[src/rtl/link_frame_tester.sv]
// link_frame_tester: framed multi-lane PRBS generator with an independent loopback checker
// that counts bit errors and completed frames for link bring-up.
module link_frame_tester #(
    parameter int CHANNELS  = 2,
    parameter int SHORT_LEN = 40,
    parameter int LONG_LEN  = 6144,
    parameter int LFSR_W    = 15,
    parameter int GAP       = 8,
    parameter int ERR_W     = 16
) (
    input  logic                clock,
    input  logic                notreset,
    input  logic                enable,
    input  logic                flag_long_sel,
    input  logic [LFSR_W-1:0]   seed,
    input  logic                clear_counts,
    output logic [CHANNELS-1:0] data_out,
    output logic                flag_long_out,
    output logic                look_now_out,
    output logic                frame_active_out,
    input  logic [CHANNELS-1:0] data_in,
    input  logic                flag_long_in,
    input  logic                look_now_in,
    output logic [ERR_W-1:0]    err_count,
    output logic [15:0]         frames_checked,
    output logic                sync_lock,
    output logic [7:0]          byte_stream
);
    localparam int CW = $clog2(LONG_LEN);
    localparam int GW = $clog2(GAP + 1);
    localparam int NW = $clog2(CHANNELS + 1);

    typedef enum logic [1:0] {S_IDLE = 2'd0, S_FRAME = 2'd1, S_GAP = 2'd2} tx_state_t;

    function automatic logic [LFSR_W-1:0] prbs_step(input logic [LFSR_W-1:0] v);
        return {v[LFSR_W-2:0], v[LFSR_W-1] ^ v[LFSR_W-2]};
    endfunction

    logic [LFSR_W-1:0] seed_eff;
    assign seed_eff = (seed == '0) ? LFSR_W'(1) : seed;

    tx_state_t         state, state_n;
    logic [LFSR_W-1:0] q, q_n;
    logic [CW-1:0]     cnt, cnt_n, tx_last;
    logic [GW-1:0]     gcnt, gcnt_n;
    logic              tx_long, long_n, start;
    logic [CHANNELS-1:0] tx_lanes;

    assign tx_last = tx_long ? CW'(LONG_LEN - 1) : CW'(SHORT_LEN - 1);

    always_comb begin
        state_n = state;
        q_n     = q;
        cnt_n   = cnt;
        gcnt_n  = gcnt;
        long_n  = tx_long;
        start   = 1'b0;
        case (state)
            S_IDLE:  start = enable;
            S_FRAME: begin
                if (cnt == tx_last) begin
                    state_n = S_GAP;
                    gcnt_n  = '0;
                end else begin
                    cnt_n = cnt + CW'(1);
                    q_n   = prbs_step(q);
                end
            end
            S_GAP: begin
                if (gcnt == GW'(GAP - 1)) begin
                    state_n = S_IDLE;
                    start   = enable;
                end else begin
                    gcnt_n = gcnt + GW'(1);
                end
            end
            default: state_n = S_IDLE;
        endcase
        // A new frame always reseeds and resamples the length select.
        if (start) begin
            state_n = S_FRAME;
            q_n     = seed_eff;
            cnt_n   = '0;
            long_n  = flag_long_sel;
        end
        for (int c = 0; c < CHANNELS; c++) tx_lanes[c] = q_n[LFSR_W-1-c];
    end

    always_ff @(posedge clock or negedge notreset) begin
        if (!notreset) begin
            state            <= S_IDLE;
            q                <= '0;
            cnt              <= '0;
            gcnt             <= '0;
            tx_long          <= 1'b0;
            data_out         <= '0;
            flag_long_out    <= 1'b0;
            look_now_out     <= 1'b0;
            frame_active_out <= 1'b0;
        end else begin
            state            <= state_n;
            q                <= q_n;
            cnt              <= cnt_n;
            gcnt             <= gcnt_n;
            tx_long          <= long_n;
            data_out         <= (state_n == S_FRAME) ? tx_lanes : '0;
            flag_long_out    <= (state_n == S_FRAME) && long_n;
            look_now_out     <= (state_n == S_FRAME) && (cnt_n == '0);
            frame_active_out <= (state_n == S_FRAME);
        end
    end

    logic [LFSR_W-1:0]   rx_q, rx_ref;
    logic [CW-1:0]       rx_cnt, rx_cnt_cur;
    logic                rx_active, rx_long, rx_ferr, rx_long_cur, rx_valid, rx_last, ferr_cur;
    logic                err_sat;
    logic [CHANNELS-1:0] mism;
    logic [NW-1:0]       nerr;
    logic [ERR_W:0]      err_sum;
    logic [ERR_W-1:0]    err_next;

    // A start strobe overrides any frame in progress, so it restarts from the seed.
    always_comb begin
        rx_ref      = look_now_in ? seed_eff : rx_q;
        rx_long_cur = look_now_in ? flag_long_in : rx_long;
        rx_cnt_cur  = look_now_in ? '0 : rx_cnt;
        rx_valid    = look_now_in | rx_active;
        nerr        = '0;
        for (int c = 0; c < CHANNELS; c++) begin
            mism[c] = data_in[c] ^ rx_ref[LFSR_W-1-c];
            nerr    = nerr + NW'(mism[c]);
        end
        rx_last  = rx_valid && (rx_cnt_cur == (rx_long_cur ? CW'(LONG_LEN - 1) : CW'(SHORT_LEN - 1)));
        ferr_cur = (!look_now_in && rx_ferr) || (nerr != '0);
        err_sum  = {1'b0, err_count} + (ERR_W + 1)'(nerr);
        err_next = err_sum[ERR_W] ? '1 : err_sum[ERR_W-1:0];
    end

    always_ff @(posedge clock or negedge notreset) begin
        if (!notreset) begin
            rx_q           <= '0;
            rx_cnt         <= '0;
            rx_active      <= 1'b0;
            rx_long        <= 1'b0;
            rx_ferr        <= 1'b0;
            err_count      <= '0;
            err_sat        <= 1'b0;
            frames_checked <= '0;
            sync_lock      <= 1'b0;
        end else begin
            if (rx_valid) begin
                rx_q      <= prbs_step(rx_ref);
                rx_cnt    <= rx_cnt_cur + CW'(1);
                rx_long   <= rx_long_cur;
                rx_ferr   <= ferr_cur;
                rx_active <= !rx_last;
            end
            if (clear_counts) begin
                err_count      <= '0;
                err_sat        <= 1'b0;
                frames_checked <= '0;
                sync_lock      <= 1'b0;
            end else if (rx_valid) begin
                err_count <= err_next;
                if (err_next == '1) err_sat <= 1'b1;
                if (rx_last) begin
                    frames_checked <= frames_checked + 16'(frames_checked != 16'hFFFF);
                    sync_lock      <= !ferr_cur;
                end
            end
        end
    end

    assign byte_stream = {sync_lock, err_sat, state, err_count[3:0]};
endmodule

[config.mk]
export PLATFORM = asap7
export DESIGN_NAME = link_frame_tester
export DESIGN_NICKNAME = d
export VERILOG_FILES = /design/src/rtl/link_frame_tester.sv
export SDC_FILE = /design/constraint.sdc
export NUM_CORES = 1
export LEC_CHECK = 0
export ABC_AREA = 1
export BUFFER_PORTS_ARGS = -buffer_cell BUFx3_ASAP7_75t_R
export CAP_MARGIN = 25
export CORE_UTILIZATION = 50
export CORNER = WC
export CTS_BUF_LIST = BUFx16f_ASAP7_75t_R
export DETAILED_ROUTE_END_ITERATION = 7
export HOLD_SLACK_MARGIN = 12.0
export PLACE_DENSITY = 0.71
export REMOVE_ABC_BUFFERS = 1
export SYNTH_ARGS = -nofsm -noshare
export SYNTH_HDL_FRONTEND = slang
export SYNTH_SLANG_ARGS = --single-unit
[constraint.sdc]
# times in ps, capacitances in fF
create_clock -name clock -period 1557 [get_ports clock]
set_clock_uncertainty 20 [all_clocks]
set_input_delay 77.85 -clock clock [delete_from_list [all_inputs] [get_ports clock]]
set_output_delay 77.85 -clock clock [all_outputs]
set_load 5 [all_outputs]
---- Yosys cells after proc, flatten, opt, wreduce, memory -nomap -nowiden ----
Index checks and enable logic that the tools add are counted.
word-level totals
  flip-flop bits (word level) ............. 105
  input bits .............................. 24
  output and inout port bits .............. 46
  word-level logic and storage cells ...... 97
operators by class
  add/subtract/negate cells ............... 6
  eq/ne operators ......................... 11
  mux-type cells .......................... 35
  bitwise operators ....................... 5
  reductions and logical operators ........ 21
operators with widths
  cell                   number
  $mux 16                6
  $mux 13                6
  $mux 15                5
  $add 13x1->13 const B  2
  $eq 13x13->1           2
  $add 16x2->17          1
  $add 16x1->16          1
  $eq 16x16->1 const B   1
  $ne 16x16->1 const B   1
  $logic_not 15->1       1
  $logic_not 13->1       1
  $reduce_bool 2->1      6
  $mux 1                 9
  $mux 2                 4
  $mux 4                 2
  $pmux 4 s2             1
  $ne 2x2->1 const B     3
  $pmux 2 s3             1
  $reduce_and 2->1       3
  $add 4x1->4 const B    1
  $eq 2x1->1 const B     2
  $eq 4x3->1 const B     1
  $logic_and 1x1->1      4
  $xor 1x1->1            4
  other kinds (8)        10

---- Logic depth before layout (Yosys ltp) ----
Gate-level depths: netlist of run 1.
  word-level depth ........................ 11
  depth in mapped cells ................... 21
  gate-level depth less buffers ........... 18

---- Least setup slack after synthesis of run 1 ----
No wires, ideal clock.
  kind .................................... in2reg
  start point ............................. input look_now_in
  end point ............................... register err_sat
  data arrival time ....................... 719.6 ps
  setup slack ............................. 779.0 ps
  cell stages on the path ................. 21
  buffers on the path ..................... 3
  path through ............................ BUFx12f -> INVx2 -> BUFx2 -> NOR2x1 -> AO21x1 -> XNOR2x2 -> INVx1 -> FAx1 -> INVx1 -> NOR2x1 -> AND3x1 -> NAND2x1 -> INVx1 -> NAND2x1 -> BUFx6f -> NAND2x1 -> AND2x2 -> NAND2x1 -> NOR2x1 -> NAND3x1 -> AOI21x1
on the way
  word-level cells in the longest chain between the ends .. 8
RTL lines
  what                                   RTL line  source
  start, declared                        23        input logic look_now_in,
  $mux 15                                124       rx_ref = look_now_in ? seed_eff : rx_q;
  $xor 1x1->1                            130       mism[c] = data_in[c] ^ rx_ref[LFSR_W-1-c];
  $add 1x1->2                            131       nerr = nerr + NW'(mism[c]);
  $add 16x2->17                          135       err_sum = {1'b0, err_count} + (ERR_W + 1)'(nerr);
  $mux 16                                136       err_next = err_sum[ERR_W] ? '1 : err_sum[ERR_W-1:0];
  $eq 16x16->1                           165       if (err_next == '1) err_sat <= 1'b1;
  $reduce_bool 2->1 (no source line)     --
  $reduce_and 2->1 (no source line) (*)  --
  end signal, assigned                   147       err_sat <= 1'b0;
  end signal, assigned                   160       err_sat <= 1'b0;
  end signal, assigned                   165
  end, declared                          116       logic err_sat;
Every way passes the cells marked *; elsewhere a longest branch is shown, timed or not.
A chain may end at the register's enable or synchronous reset.

---- Worst setup path in the final report of run 1 ----
Same ends and word-level chain as after synthesis.

==> out/results.tsv, run 1 <==
metric	value	unit
grt_pass1_wl	2810	um
multi_input_comb_area	44.8	um2
drc	0	
final_nets	850	
crit_type	in2reg	
core	183	um2
avgSynthCellArea	0.138	um2
synth_top_area_frac	0.427	
place_area	103	um2
syn_area	92.3	um2
wl_per_cell	1.86	um
crit_top_cell	NOR2x1	
crit_slowest_cell	NAND2x1	
tightest_slew	223	ps
timing.rr.start	rx_q[13]	
yosysTopAreaCell	DFFASRHQNx1	
post-cts-setup-buffers	0	
cts_root_buf	BUFx16f	
dpl.hpwl	1270	um
timing.setup.tns	0	ps
yosys_register_bits	104	
m3_length	883	um
ctsHoldBuffers	0	
cp.required	1590	ps
first_pass_iters	4	
via_count	6364	
dr.first_iter.drc_count	134	
worst_slew_margin_rel	0.302	
endpoint_kind	flip-flop	
cpPeakStageDelay	102	ps
yosysSeqAreaShare	0.427	
power.leakage	1100	nW
h-tree-depth	3	
clockBufferDepth	2	
holdCritStartpoint	clear_counts	
finalCritPeriodShare	0.571	
finalHoldViolations	0	
fp.dieH	15.6	um
fin_crit	889	ps
hp-class	in2reg	
cp-start-kind	input port	
gp_congestion	0.571	
die_w	15.6	um
clk_latency	70	ps
grt_start_max_net_pins	58	
timing.rr.end	err_sat	
ff2ff_setup_slack	788	ps
power_density	1710	nW/um2
grt_usage	0.0877	
cts_made_buffers	9	
dr_wl_m4	137	um
stdcell_area	106	um2
ys_types	38	
grt_pass1_vias	5923	
die-area	243	um2
ios	70	
final-seq-area	39.4	um2
drive_gt1_frac	0.185	
grt_overflow	0	
clkTransAtPathRegs	16	ps
worstPathArrival	922	ps
areaGrowthSynthToFinish	15.3	%
cts_tree	built	
grt_setup_unrepaired	false	
drt-m2-wl	656	um
n_fill_cell	952	
cp_max_fo	29	
worstHoldPathCells	2	
worstRegToRegCells	16	
drv_slew	0	
start_util	0.504	
wirelength	1730	um
synth_area_leaders	DFFASRHQNx1 (43%), NOR2x1 (8.3%), NAND2x1 (5.9%)	
cts_resized	0	
status	finished, final reports clean	
rows	50	
synthCells	668	
fmax	1130	MHz
diodes	0	
finalSetupViolCount	0	
antenna_left	0	
holdPathEnd	err_sat	
vdd_drop_max	0.725	mV
maxCapViolCount	0	
cts.sinks	104	
crit_chain	BUFx3, INVx2, NOR2x1, AO21x1, XNOR2x2, INVx1, FAx1, INVx1, NOR2x1, AND3x1, NAND2x1, INVx1, NAND2x1, AND2x2, NOR2x1, NAND2x1, NOR2x1, NAND3x1, AOI21x1	
port_buffers	69	
avgViaCountPerCell	6.87	
ys.warnings.count	1	
cells in the final DEF (no fill, tap or decap), types with 6 or more instances in the layout:
cell type	Yosys	routed
INVx1	107	108
DFFASRHQNx1	104	104
TIEHIx1	1	104
NOR2x1	88	88
BUFx3	0	69
NAND2x1	62	62
AND3x1	38	38
OAI21x1	37	37
AO21x1	30	30
AOI21x1	21	21
AND2x2	21	21
AO22x1	17	17
XOR2x2	14	14
INVx2	10	13
OA21x2	13	13
NAND3x1	12	12
AOI221x1	12	12
BUFx16f	0	9
AO221x1	7	7
AND4x1	7	7
OR3x1	6	6
worst max-delay path: cells and delay by family:
| kind | cells | cell delay (ps) |
|---|---|---|
| AND/OR/NAND/NOR | 10 | 415 |
| XOR/XNOR | 1 | 65 |
| adder cells (fa/ha/maj) | 1 | 36 |
| AO/OA/AOI/OAI | 2 | 66 |
| buffers and inverters | 5 | 247 |
layer usage:
metal / share of wire / vias up / global-route usage
M3: 0.51 / 346 / 0.183
M5: 0.028 / 2 / 0.0244
M7: 0 / - / 0
M6: 0 / 0 / 0
M1: - / 2369 / -
M4: 0.079 / 52 / 0.0225
M2: 0.38 / 3595 / 0.199
area by class of cell:
| type | count | area share |
|---|---|---|
| Inverter | 118 | 0.0506 |
| Clock buffer | 9 | 0.0271 |
| Tap cell | 100 | 0.0274 |
| Clock inverter | 4 | 0.00206 |
| Timing Repair Buffer | 71 | 0.0584 |
| Sequential cell | 104 | 0.370 |
| Multi-Input combinational cell | 417 | 0.421 |
| Tie cell | 104 | 0.0427 |
state kept, by name (all words and copies together), names as in the netlist, 2 cells and up:
register	flops
gcnt	4
cnt	13
rx_cnt	13
q	15
frames_checked	16
err_count	16
data_out	2
rx_q	15
kinds of logic (layout without fill, tap and decap cells):
group / after synthesis / after routing / share of synthesized area
xor gates and xnor gates: 18 / 18 / 0.0313
other: 1 / 104 / 0.000474
and+or+nand+nor: 250 / 250 / 0.257
AOI/OAI and AO/OA: 148 / 148 / 0.195
buffers and inverters: 146 / 202 / 0.0866
adders and majority gates: 1 / 1 / 0.00221
DFF: 104 / 104 / 0.427
cell usage after synthesis:
cell type	number
INVx1	107
NOR2x2	1
AND2x2	21
XOR2x2	14
XNOR2x2	4
FAx1	1
AOI211x1	1
AOI221x1	12
OR2x2	1
AND4x1	7
OR4x1	3
AO221x1	7
AOI21x1	21
OA21x2	13
NAND3x2	1
NOR2x1	88
INVx6	1
BUFx4f	1
AO22x1	17
OAI22x1	5
NAND3x1	12
INVx2	10
BUFx2	23
DFFASRHQNx1	104
OA22x2	1
OAI21x1	37
AO21x1	30
TIEHIx1	1
BUFx12f	2
BUFx6f	2
AOI22x1	3
AND3x1	38
NAND2x1	62
OR3x1	6
NOR3x1	5
AND5x1	3
OA211x2	1
NAND2x2	2
worst max-delay path by stage:
stage	from	cells past startpoint	to
after global routing	look_now_in	19	err_sat
after floorplan	look_now_in	18	err_sat
after CTS	look_now_in	19	err_sat
final	look_now_in	19	err_sat
after detailed placement	look_now_in	19	err_sat
after global placement	look_now_in	19	err_sat
metrics by stage:
stage	cells	total power, mW	util	setup slack, ps	hold WS (ps)
2_1_floorplan	743	0.116	-	787	29.6
4_1_cts	927	0.183	0.582	672	22.5
3_5_place_dp	914	0.129	0.565	603	63.8
5_1_grt	927	0.188	0.582	623	23.1
6_report	927	0.182	0.582	668	23.7
3_3_place_gp	914	0.127	0.565	619	62.2
power breakdown:
part	total (mW)	internal (mW)	leakage, nW	switching (mW)
Combinational	0.0591	0.0247	813	0.0336
Clock	0.0539	0.0314	66.1	0.0224
Sequential	0.0690	0.0611	220	0.00773
Note: power is estimated with default switching activity, not from simulation.
==> inputs of run 2 (changes only) <==
Settings changed: PLACE_DENSITY 0.71 to 0.74.
Clock period 1557 ps to 720 ps, I/O delays scaled along.
==> run 2 against run 1 <==
Critical path depth fell by 3; utilization is 1.3 points higher; die area unchanged; count of clock-buffer cells in the layout stayed put; non-clock buffer count increased by 28; setup slack worse by 650 ps; combinational power up 120%; cell area increased by 2.2%; flip-flop and latch count unchanged; critical endpoint unchanged; largest power group unchanged.
==> out/results.tsv, run 2 (synthesis gave the netlist of run 1 again) <==
metric	value	unit
avgViaCountPerCell	6.77	
m3_usage	0.186	
drc	0	
tightest_slew	236	ps
whs	14.3	ps
place_inst	921	
endpoint_kind	flip-flop	
die_w	15.6	um
status	finished, final reports clean	
first_pass_iters	4	
worst_slew_margin_rel	0.264	
port_buffers	69	
hp-class	in2async	
cpPeakStageDelay	94	ps
rows	50	
crit_type	reg2reg	
final_nets	878	
clkTransAtPathRegs	17	ps
fmax	1430	MHz
finalHoldViolations	0	
reg_top3	err_count x16, frames_checked x16	
m2_usage	0.211	
dr.first_iter.drc_count	206	
cts.sinks	104	
drv_slew	0	
cp_max_fo	12	
setup_slack	20.5	ps
finalCritPeriodShare	0.972	
ff2ff_setup_slack	20	ps
grtUsagem4	0.0175	
core	183	um2
cp.required	732	ps
wirelength	1790	um
timing.rr.end	err_sat	
finalSetupViolCount	0	
drive_gt1_frac	0.214	
maxCapViolCount	0	
grt_usage	0.0904	
diodes	0	
cts_root_buf	BUFx16f	
h-tree-depth	3	
clk_latency	67	ps
worstPathArrival	711	ps
layout_common_cells	INVx1 (109), DFFASRHQNx1 (104), TIEHIx1 (104), NOR2x1 (88), BUFx3 (68)	
grt_start_max_net_pins	54	
vdd_drop_max	1.75	mV
cts_made_buffers	9	
grt_setup_unrepaired	false	
die-area	243	um2
dpl.hpwl	1320	um
cp.buffers_inverters	3	
gp_congestion	0.591	
fp.dieH	15.6	um
ios	70	
cp_top_family	simple AND/OR/NAND/NOR gates	
dp_slack	-26.0	ps
start_util	0.504	
power	0.399	mW
grt_pass1_wl	2930	um
fin_crit	700	ps
timing.rr.start	rx_q[13]	
worstRegToRegCells	16	
grt_pass1_vias	6226	
cp-start-kind	flip-flop	
stdcell_count	957	
layout_commonest_cell	INVx1	
areaGrowthSynthToFinish	17.8	%
top_usage_layer	M2	
cts_tree	built	
crit_chain	AO21x1, XNOR2x2, INVx1, FAx1, INVx1, NOR2x1, AND3x1, NAND2x1, INVx1, NAND2x2, AND2x2, NOR2x1, NAND2x1, NOR2x1, NAND3x1, AOI21x1	
wl_per_cell	1.87	um
via_count	6482	
grt_overflow	0	
antenna_left	0	
power.leakage	1130	nW
clockBufferDepth	2	
crit_slowest_cell	DFFASRHQNx1	
power_density	3670	nW/um2
-- run 2: final cells by class --
| type | count | area [um2] |
|---|---|---|
| Tap cell | 100 | 2.92 |
| Inverter | 118 | 5.38 |
| Tie cell | 104 | 4.55 |
| Clock inverter | 6 | 0.379 |
| Clock buffer | 9 | 2.89 |
| Timing Repair Buffer | 99 | 8.28 |
| Fill cell | 954 | 74.3 |
| Sequential cell | 104 | 39.4 |
| Multi-Input combinational cell | 417 | 44.9 |
-- run 2: what timing repair did --
item / 4_1_cts / 5_1_grt
endpoints found under the setup margin: 1 / 0
endpoints found under the hold margin: 83 / 0
resized for setup: 1 / 0
setup buffers: 0 / 0
hold buffers: 21 / 0
-- run 2: layer usage --
layer	part of all wire	wire, um
M7	0	0
M6	0	0
M5	0.031	56
M4	0.080	143
M3	0.51	917
M2	0.38	672
-- run 2: metrics by stage --
stage                     cell area, um2  utilization  TNS (ps)
final                                109        0.594         0
after global routing                 109        0.594         0
after CTS                            109        0.594         0
after detailed placement             104        0.568     -26.0
after global placement               104        0.568     -19.0
after floorplan                     94.2            -     -8.27
-- run 2: report_power, final --
part           total [mW]  switching, mW  internal (mW)
clock network       0.119         0.0501         0.0691
registers           0.149         0.0171          0.132
logic               0.131         0.0744         0.0554
total               0.399          0.142          0.257
-- run 2: worst reg2reg max path: cells and delay by family, from the launching register on --
family	cells	stage delay, ps
AO/OA/AOI/OAI	2	76
flip-flops	1	94
adder cells (fa/ha/maj)	1	44
XOR/XNOR	1	53
AND/OR/NAND/NOR	9	294
buffers and inverters	3	82
-- run 2: worst max path at each step --
stage                            from       to  slack, ps  cells after the start
after floorplan           look_now_in  err_sat         -8                     18
after global placement    look_now_in  err_sat        -19                     19
after detailed placement  look_now_in  err_sat        -26                     19
after CTS                    rx_q[13]  err_sat         24                     16
after global routing         rx_q[13]  err_sat          1                     16
final                        rx_q[13]  err_sat         20                     16
==> inputs of run 3 (changes only) <==
Settings changed: PLACE_DENSITY 0.74 to 0.71.
Clock period 720 ps to 669 ps, I/O delays scaled along.
==> run 3 against run 2 <==
Die area unchanged; global-route usage barely moved; critical path depth unchanged; critical path type unchanged; routed wire length fell by 1.8%; sequential share of layout area shrank 0.30 points; maximum frequency rose by 10%; via count rose by 0.96%; cell area increased by 0.85%; highest routed layer unchanged; register-to-register slack improved by 13 ps.
==> out/results.tsv, run 3 (synthesis gave the netlist of run 1 again) <==
metric	value	unit
status	finished, final reports clean	
grt_setup_unrepaired	false	
worst_slew_margin_rel	0.268	
via_count	6544	
clockBufferDepth	2	
fin_util	0.599	
rows	50	
cts.sinks	104	
final_nets	890	
timing.setup.tns	0	ps
grt_usage	0.0901	
fin_crit	635	ps
clkTransAtPathRegs	19	ps
cts_tree	built	
h-tree-depth	3	
fmax	1570	MHz
cp-start-kind	flip-flop	
layout_commonest_cell	INVx1	
ios	70	
antenna_left	0	
maxCapViolCount	0	
drive_gt1_frac	0.227	
grt_start_max_net_pins	54	
grt_pass1_wl	2930	um
crit_type	reg2reg	
cp_max_fo	6	
start_util	0.504	
grt_overflow	0	
dp_slack	-8.01	ps
die_w	15.6	um
finalHoldViolations	0	
first_pass_iters	4	
gp_congestion	0.564	
areaGrowthSynthToFinish	18.8	%
power.leakage	1150	nW
diodes	0	
port_buffers	69	
dr.first_iter.drc_count	161	
hp-class	in2reg	
cts_root_buf	BUFx16f	
fp.dieH	15.6	um
wirelength	1760	um
reg_top3	err_count x16, frames_checked x16	
power	0.429	mW
finalCritPeriodShare	0.950	
worstPathArrival	648	ps
setup_slack	33.8	ps
cts_made_buffers	9	
drv_slew	0	
tightest_slew	234	ps
vdd_drop_max	1.93	mV
layout_common_cells	INVx1 (107), DFFASRHQNx1 (104), TIEHIx1 (104), NOR2x1 (88), BUFx3 (68)	
dpl.hpwl	1300	um
avgViaCountPerCell	6.77	
endpoint_kind	flip-flop	
finalSetupViolCount	0	
die-area	243	um2
power_density	3910	nW/um2
core	183	um2
wl_per_cell	1.82	um
clk_latency	68	ps
drc	0	
grt_pass1_vias	6124	
cp.required	682	ps
[run 3: cell type report]
class	count	area (um2)
Fill cell	977	73.4
Clock inverter	4	0.306
Timing Repair Buffer	111	9.16
Clock buffer	9	2.89
Tap cell	100	2.92
Inverter	118	5.38
Tie cell	104	4.55
Multi-Input combinational cell	417	45.0
Sequential cell	104	39.4
[run 3: per-layer routing]
layer  wire (um)  track usage
M6             0            0
M3           888        0.183
M4           152       0.0237
M2           675        0.216
M5            41       0.0184
M7             0            0
[run 3: path summary, 6_finish.rpt]
kind | from | end | slack [ps] | cells after the start
setup / recovery | rx_q[13] | err_sat | 34 | 16
hold / removal | seed[10] | q[10] | 13 | 3
setup reg to reg | rx_q[13] | err_sat | 34 | 16
hold reg to reg | rx_q[0] | rx_q[0] | 64 | 1
max in group asynchronous | notreset | q[3] | 426 | 3
min in group asynchronous | notreset | frames_checked[9] | 14 | 2
[run 3: stage by stage]
step | hold WS [ps] | std cells | instance area (um2)
after detailed placement | 52.3 | 927 | 104
after floorplan | -14.8 | 743 | 94.2
after CTS | 12.2 | 965 | 109
final | 13.2 | 967 | 110
after global placement | 52.1 | 927 | 104
after global routing | 12.7 | 967 | 110
[run 3: report_power, final]
part	internal (mW)	switching [mW]	leakage (nW)
clock	0.0742	0.0541	68.2
sequential	0.142	0.0182	220
combinational	0.0603	0.0791	861
[run 3: critical path: stages (launching register included)]
cell and delay [ps]:
DFFASRHQNx1 95, AO21x1 47, XNOR2x2 47, INVx1 19
FAx1 43, INVx1 26, NOR2x1 22, AND3x1 48
BUFx2 41, NAND2x2 26, NOR2x1 34, NAND2x1 23
NAND3x1 27, NAND2x1 21, NOR2x1 21, NAND3x1 19
AOI21x1 18
[run 3: what timing repair did]
action	4_1_cts	5_1_grt
setup buffers	0	2
endpoints found under the hold margin	87	0
resized for setup	0	3
hold buffers	25	0
endpoints found under the setup margin	0	1
